<file path="src/rtl/sync_hs_pkg.sv">
// Shared types for the round-robin 4-phase handshake arbiter: FSM state encoding
// and the default per-phase watchdog limit.
package sync_hs_pkg;

    typedef enum logic [1:0] {
        IDLE    = 2'b00,
        REQ     = 2'b01,
        RELEASE = 2'b10
    } state_e;

    localparam int unsigned DefaultTimeoutCycles = 1024;

endpackage

</file>
<file path="src/rtl/prim_flop_2sync.sv">
// Two-flop synchronizer for bringing asynchronous levels into the clk_i domain.
module prim_flop_2sync #(
    parameter int               Width      = 16,
    parameter logic [Width-1:0] ResetValue = '0
) (
    input  logic             clk_i,
    input  logic             rst_ni,
    input  logic [Width-1:0] d_i,
    output logic [Width-1:0] q_o
);

    logic [Width-1:0] stage1_reg;
    logic [Width-1:0] stage2_reg;

    always_ff @(posedge clk_i or negedge rst_ni) begin
        if (!rst_ni) begin
            stage1_reg <= ResetValue;
            stage2_reg <= ResetValue;
        end else begin
            stage1_reg <= d_i;
            stage2_reg <= stage1_reg;
        end
    end

    assign q_o = stage2_reg;

endmodule

</file>
<file path="src/rtl/sync_hs_arbiter.sv">
// Round-robin arbiter sharing one 4-phase req/ack channel between NumReq requesters.
// Define SYNC_HS_TIMEOUT_EN to add a per-phase watchdog that reports aborts on err_o.
module sync_hs_arbiter
    import sync_hs_pkg::*;
#(
    parameter int          NumReq        = 4,
    parameter int          DataWidth     = 32,
    parameter int unsigned TimeoutCycles = DefaultTimeoutCycles
) (
    input  logic                          clk_i,
    input  logic                          rst_i,
    input  logic [NumReq-1:0]             req_valid_i,
    input  logic [NumReq*DataWidth-1:0]   req_data_i,
    output logic [NumReq-1:0]             req_ready_o,
    output logic [NumReq-1:0]             done_o,
    output logic                          err_o,
    output logic                          hs_req_o,
    output logic [DataWidth-1:0]          hs_data_o,
    input  logic                          hs_ack_i,
    output logic                          busy_o,
    output logic [$clog2(NumReq)-1:0]     grant_idx_o
);

    localparam int IdxW = $clog2(NumReq);

    if (NumReq < 2 || TimeoutCycles < 2) begin : g_bad_params
        $error("sync_hs_arbiter: NumReq and TimeoutCycles must both be at least 2");
    end

    state_e                state_reg;
    logic [IdxW-1:0]       ptr_reg;
    logic [IdxW-1:0]       grant_idx_reg;
    logic                  hs_req_reg;
    logic [DataWidth-1:0]  hs_data_reg;
    logic [NumReq-1:0]     done_reg;
    logic                  ack_s;

    logic [IdxW-1:0]       cand;
    logic [IdxW-1:0]       pick_idx;
    logic                  pick_found;
    logic [IdxW-1:0]       ptr_next;
    logic                  grant_en;

    prim_flop_2sync #(
        .Width      (1),
        .ResetValue (1'b0)
    ) u_ack_sync (
        .clk_i  (clk_i),
        .rst_ni (~rst_i),
        .d_i    (hs_ack_i),
        .q_o    (ack_s)
    );

    // First valid requester at or after ptr_reg, wrapping modulo NumReq.
    always_comb begin
        cand       = '0;
        pick_idx   = '0;
        pick_found = 1'b0;
        for (int i = 0; i < NumReq; i++) begin
            cand = IdxW'((int'(ptr_reg) + i) % NumReq);
            if (!pick_found && req_valid_i[cand]) begin
                pick_found = 1'b1;
                pick_idx   = cand;
            end
        end
    end

    assign ptr_next    = (pick_idx == IdxW'(NumReq - 1)) ? '0 : pick_idx + 1'b1;
    // A stale ack (e.g. still high after reset) blocks new grants.
    assign grant_en    = (state_reg == IDLE) && !ack_s && pick_found;
    assign req_ready_o = grant_en ? (NumReq'(1) << pick_idx) : '0;

`ifdef SYNC_HS_TIMEOUT_EN
    localparam int CntW = $clog2(TimeoutCycles);

    logic [CntW-1:0] cnt_reg;
    logic            err_flag_reg;
    logic            err_reg;
    logic            phase_timeout;

    assign phase_timeout = (cnt_reg == CntW'(TimeoutCycles - 1));
    assign err_o         = err_reg;
`else
    assign err_o = 1'b0;
`endif

    always_ff @(posedge clk_i or posedge rst_i) begin
        if (rst_i) begin
            state_reg     <= IDLE;
            ptr_reg       <= '0;
            grant_idx_reg <= '0;
            hs_req_reg    <= 1'b0;
            hs_data_reg   <= '0;
            done_reg      <= '0;
`ifdef SYNC_HS_TIMEOUT_EN
            cnt_reg       <= '0;
            err_flag_reg  <= 1'b0;
            err_reg       <= 1'b0;
`endif
        end else begin
            done_reg <= '0;
`ifdef SYNC_HS_TIMEOUT_EN
            err_reg  <= 1'b0;
            cnt_reg  <= cnt_reg + 1'b1;
`endif
            case (state_reg)
                IDLE: begin
                    if (grant_en) begin
                        hs_data_reg   <= req_data_i[pick_idx*DataWidth +: DataWidth];
                        grant_idx_reg <= pick_idx;
                        ptr_reg       <= ptr_next;
                        hs_req_reg    <= 1'b1;
                        state_reg     <= REQ;
`ifdef SYNC_HS_TIMEOUT_EN
                        cnt_reg       <= '0;
                        err_flag_reg  <= 1'b0;
`endif
                    end
                end
                REQ: begin
                    if (ack_s) begin
                        hs_req_reg <= 1'b0;
                        state_reg  <= RELEASE;
`ifdef SYNC_HS_TIMEOUT_EN
                        cnt_reg    <= '0;
`endif
                    end
`ifdef SYNC_HS_TIMEOUT_EN
                    // Abandon the request; the error is reported when the phase closes.
                    else if (phase_timeout) begin
                        hs_req_reg   <= 1'b0;
                        state_reg    <= RELEASE;
                        cnt_reg      <= '0;
                        err_flag_reg <= 1'b1;
                    end
`endif
                end
                RELEASE: begin
                    if (!ack_s) begin
                        state_reg <= IDLE;
                        done_reg  <= NumReq'(1) << grant_idx_reg;
`ifdef SYNC_HS_TIMEOUT_EN
                        err_reg   <= err_flag_reg;
`endif
                    end
`ifdef SYNC_HS_TIMEOUT_EN
                    else if (phase_timeout) begin
                        state_reg <= IDLE;
                        done_reg  <= NumReq'(1) << grant_idx_reg;
                        err_reg   <= 1'b1;
                    end
`endif
                end
                default: state_reg <= IDLE;
            endcase
        end
    end

    assign hs_req_o    = hs_req_reg;
    assign hs_data_o   = hs_data_reg;
    assign done_o      = done_reg;
    assign busy_o      = (state_reg != IDLE);
    assign grant_idx_o = grant_idx_reg;

endmodule

</file>
<file path="config.mk">
export PLATFORM = asap7
export DESIGN_NAME = sync_hs_arbiter
export DESIGN_NICKNAME = d
export VERILOG_FILES = /design/src/rtl/sync_hs_pkg.sv /design/src/rtl/prim_flop_2sync.sv /design/src/rtl/sync_hs_arbiter.sv
export SDC_FILE = /design/constraint.sdc
export NUM_CORES = 1
export LEC_CHECK = 0
export ABC_CLOCK_PERIOD_IN_PS = 250
export BUFFER_PORTS_ARGS = -buffer_cell BUFx2_ASAP7_75t_R
export CORE_MARGIN = 3
export CORE_UTILIZATION = 23
export CORNER = BC
export DETAILED_ROUTE_END_ITERATION = 8
export HOLD_SLACK_MARGIN = 10.0
export PLACE_DENSITY = 0.52
export RECOVER_POWER = 50
export SETUP_SLACK_MARGIN = 5.0
export SYNTH_ARGS = -nofsm -noshare
export SYNTH_HDL_FRONTEND = slang
export SYNTH_HIERARCHICAL = 1
export SYNTH_MINIMUM_KEEP_SIZE = 0
export SYNTH_SLANG_ARGS = --single-unit
</file>
<file path="constraint.sdc">
# times in ps, capacitances in fF
create_clock -name clk_i -period 250 [get_ports clk_i]
set_input_delay 25 -clock clk_i [delete_from_list [all_inputs] [get_ports clk_i]]
set_output_delay 25 -clock clk_i [all_outputs]
set_load 2 [all_outputs]
</file>
# [After elaboration in Yosys (flattened, before gate mapping)]
# Index checks and enable logic that the tools add are counted.
[classes] add_sub_neg=4 n_lt_le_gt_ge=4 eq_ne=6 n_shift=3 mux=27 reduce_logical=15
[ops] op="128-bit by 8-bit variable part select with 32-bit output" n=1
[ops] op="2-bit 2-to-1 mux" n=8
[ops] op="2-bit by 3-bit < comparator with 1-bit output, second input constant" n=4
[ops] op="4-bit 2-to-1 mux" n=3
[ops] op="1-bit 2-to-1 mux" n=10
[ops] op="1-bit binary-select mux with 2-bit select" n=4
[ops] op="1-bit by 2-bit << shifter with 4-bit output, first input constant" n=2
[ops] op="2-bit case mux with 3 select lines" n=1
[ops] op="3-bit AND reduction" n=2
[ops] op="1-bit logical AND" n=5
[ops] op="2-bit by 1-bit adder with 2-bit output, second input constant" n=2
[ops] op="2-bit adder, second input constant" n=2
[ops] op="2-bit == test, second input constant" n=2
[ops] op="1-bit zero test" n=4
[ops] op="2-bit inequality test, second input constant" n=2
[ops] op="2-bit nonzero test" n=2
[ops] op="2-bit by 1-bit == test with 1-bit output, second input constant" n=1
[ops] op="2-bit zero test" n=1
[ops] op="2-bit by 1-bit inequality test with 1-bit output, second input constant" n=1
[ops] op="1-bit case mux with 2 select lines" n=1
[ops] op="2-bit AND reduction" n=1
[totals] regBits=45 input_bits=135 out_inout_bits=45 word_cells=67

# [Depth between registers and ports, before layout]
[logic_depth] depth_word=15 depth_mapped=8

# [By module]
# The synthesis kept the hierarchy.
[modules_own_cells] module="sync_hs_arbiter" n_inst=1 cells_per_inst=349 area_each_um2=44.075 seq_area_each_um2=16.300
[modules_own_cells] module="prim_flop_2sync" n_inst=1 cells_per_inst=5 area_each_um2=0.948 seq_area_each_um2=0.758

# [Least setup slack after synthesis]
# OpenSTA, ideal clock, no wires.
[synth_path] path_type="reg-to-output" start="register ptr_reg[1]" end="output req_ready_o[0]" arrival_ps=170.2 slack_ps=54.8 stages_incl_launch_ff=7 n_path_buf=2 path_cell_list="DFFASRHQNx1 -> AND2x2 -> AO21x1 -> AO221x1 -> BUFx3 -> BUFx2 -> AND2x2"
[synth_via] elab_chain_len=14
[synth_rtl] element="start: declaration" line="sync_hs_arbiter.sv:31" rtl="logic [IdxW-1:0] ptr_reg;"
[synth_rtl] element="start signal: assignment" line="sync_hs_arbiter.sv:111" rtl="ptr_reg <= ptr_next;"
[synth_rtl] element="branches (longest 13 deep; another with 2-bit by 1-bit adder with 2-bit output)"
[synth_rtl] element="4-bit 2-to-1 mux (*)" line="sync_hs_arbiter.sv:71" rtl="assign req_ready_o = grant_en ? (NumReq'(1) << pick_idx) : '0;"
[synth_rtl] element="end: declaration" line="sync_hs_arbiter.sv:14" rtl="output logic [NumReq-1:0] req_ready_o,"
# Every way passes the cells marked *. The select of a mux whose other input is x is not followed.

# [Worst setup path after layout]
# Ends and elaborated chain as after synthesis.

==> results.cfg <==
[clocking]
insertion_delay_ps = 45
h-tree-depth = 2
clock-sinks = 45
cts_buffers = 5
path_clk_slew_ps = 22
clk_path_buf_depth = 2
root_buffer = BUFx4
cts_tree = built

[setup_path]
cp-start-kind = register
max_stage_delay_ps = 51
endpoint_kind = output port
rr_worst_depth = 8
path_max_fanout = 4
critPathKind = reg2out
cpMaxStageDelayCell = DFFASRHQNx1
arrival_ps = 212
crit_chain = AND2x2 -> AO21x1 -> AO221x2 -> BUFx12f -> AND2x2 -> BUFx2
cpMostUsedCell = AND2x2
worstPathRequired_ps = 225

[grt]
grt_pass1_wl_um = 2510
grt_pass1_vias = 4151
gr-total-overflow = 0
grt_max_degree = 46
globalRouteTotalUtil = 0.0512

[layout]
area_growth_pct = 46.7
num_antenna_cells = 0
drive_above_1_share = 0.636
largest_reg_flops = 32
nets = 746
final_area_um2 = 66.1
nFillCells = 960
layout.cells.non_filler = 712

[status]
status = completed

[synthesis]
synth_cells = 354
synth_top_cells_by_area = DFFASRHQNx1, AND2x2, AO221x1
syn_area_um2 = 45.0
ys.flop_type = DFFASRHQNx1
ys_types = 28
synth_top_cell_by_area = DFFASRHQNx1
synth_seq_cells = 45
yosysMostFrequentCell = AND2x2
yosys.area.top_type_share = 0.379
post_synth.cell_area_avg_um2 = 0.127
async_reset_ff_frac = 1.00
yosysWarnings = 33
seq_area_frac_synth = 0.379
netlist_top_cells_count = AND2x2, INVx1, DFFASRHQNx1

[timing]
finalCritPeriodShare = 0.948
fmax_ghz = 4.22
period_needed_ps = 237
fin_skew_ps = 4.14
worstMarginPinSlew_ps = 154
drv_slew = 0
fin_hold_ws_ps = 12.5
tns_ps = 0
setup_viol = 0
finalHoldViolCount = 0
rsz0062_at_grt = false
slew_headroom = 0.519

[flow_run]
cap_violations = 0

[power_and_ir_drop]
p_per_area_mw_per_mm2 = 23500
p_leak_nw = 35.9
peakVddDrop_v = 0.00503

[drt]
drc = 0
first_pass_iters = 3
vias_per_cell = 5.88
drtAntennaViolNets = 0
wl_per_cell_um = 2.44
drtIter0Drc = 91
drt-total-wl_um = 1740
num_vias = 4183

[floorplan]
fp.dieArea_um2 = 400
core_area_um2 = 188
num_rows = 50
initial_core_util = 0.239
ios = 180
die-width_um = 20.0
die_h_um = 20.0

[hold_path]
hp-class = in2reg
hold_depth = 4

[placement]
portBuffers = 178
gp_congestion = 0.537
place_inst = 657
hpwl_um = 1360
placed_area_um2 = 61.4
-- critical path, delay by kind of cell (launching register included) --
kind            cells  cell delay (ps)
compound gates      2               51
buf+inv             2               31
flops               1               51
simple gates        2               32
-- worst paths after layout --
path | from | endpoint | slack (ps)
min reg2reg | u_ack_sync/stage1_reg$_DFF_PN0_ | u_ack_sync/q_o$_DFF_PN0_ | 35
max reg2reg | ptr_reg[1]$_DFFE_PP0P_ | hs_data_o[2]$_DFFE_PP0P_ | 16
max in group asynchronous | rst_i | hs_data_o[6]$_DFFE_PP0P_ | 183
min | hs_ack_i | u_ack_sync/stage1_reg$_DFF_PN0_ | 12
max | ptr_reg[1]$_DFFE_PP0P_ | req_ready_o[0] | 13
min in group asynchronous | rst_i | hs_data_o[19]$_DFFE_PP0P_ | 35
-- report_power, final --
part | switching, mW | leakage (nW) | internal, mW | total, mW
logic | 0.434 | 30.2 | 0.492 | 0.926
registers | 0.0491 | 5.09 | 0.413 | 0.462
clock network | 0.0960 | 0.647 | 0.0708 | 0.167
total | 0.579 | 35.9 | 0.976 | 1.55
-- kinds of logic after synthesis --
kind of cell           count (synthesis)  share of synthesized area
buffers and inverters                 75                     0.0991
flip-flops                            45                      0.379
AO/OA/AOI/OAI                        112                      0.278
other                                  3                    0.00291
XOR/XNOR                               2                    0.00712
AND/OR/NAND/NOR                      117                      0.233
-- cell usage in the layout (no fill, tap or decap), types with 2 or more instances in the layout --
master	count
BUFx2	216
AND2x2	102
INVx1	46
DFFASRHQNx1	45
TIEHIx1	45
AO21x1	38
OA21x2	34
AO221x1	32
BUFx3	10
BUFx4	9
AND3x1	4
AOI21x1	3
AND4x1	3
INVx3	3
OA211x2	2
NAND2x1	2
-- routing by layer --
metal  vias up  routed length [um]  part of all wire  GRT usage
M4         107                 258              0.15     0.0409
M5           0                 230              0.13     0.0423
M3         266                 675              0.39     0.0842
M7           -                   0                 0          0
M2        2161                 574              0.33     0.0894
M6           0                   0                 0          0
M1        1649                   -                 -          -
-- cell type report --
| class | instances | area [um^2] | share of cell area |
|---|---|---|---|
| well taps | 100 | 2.92 | 0.0441 |
| clock inverters | 2 | 0.160 | 0.00243 |
| repair buffers | 233 | 17.6 | 0.267 |
| inverters | 49 | 2.22 | 0.0335 |
| multi-input cells | 231 | 23.4 | 0.354 |
| clock buffers | 6 | 0.685 | 0.0104 |
| flip-flops and latches | 45 | 17.1 | 0.258 |
| tie cells | 46 | 2.01 | 0.0305 |
-- metrics by stage --
step	utilization	setup WS [ps]	total power, mW
finish	0.351	13.1	1.55
floorplan	-	54.8	1.12
global route	0.351	5.77	1.63
CTS	0.349	6.04	1.56
global placement	0.327	42.6	1.34
detailed placement	0.327	36.9	1.35
-- repair_timing --
| item | 4_1_cts | 5_1_grt |
|---|---|---|
| endpoints found under the setup margin | 4 | 2 |
| pin swaps | 0 | 1 |
| hold endpoints to repair | 33 | 3 |
| gates cloned | 3 | 1 |
| hold buffers | 35 | 1 |
| setup buffers | 3 | 4 |
| gates resized for setup | 6 | 1 |
No activity file was read; power rests on OpenSTA's default activity.
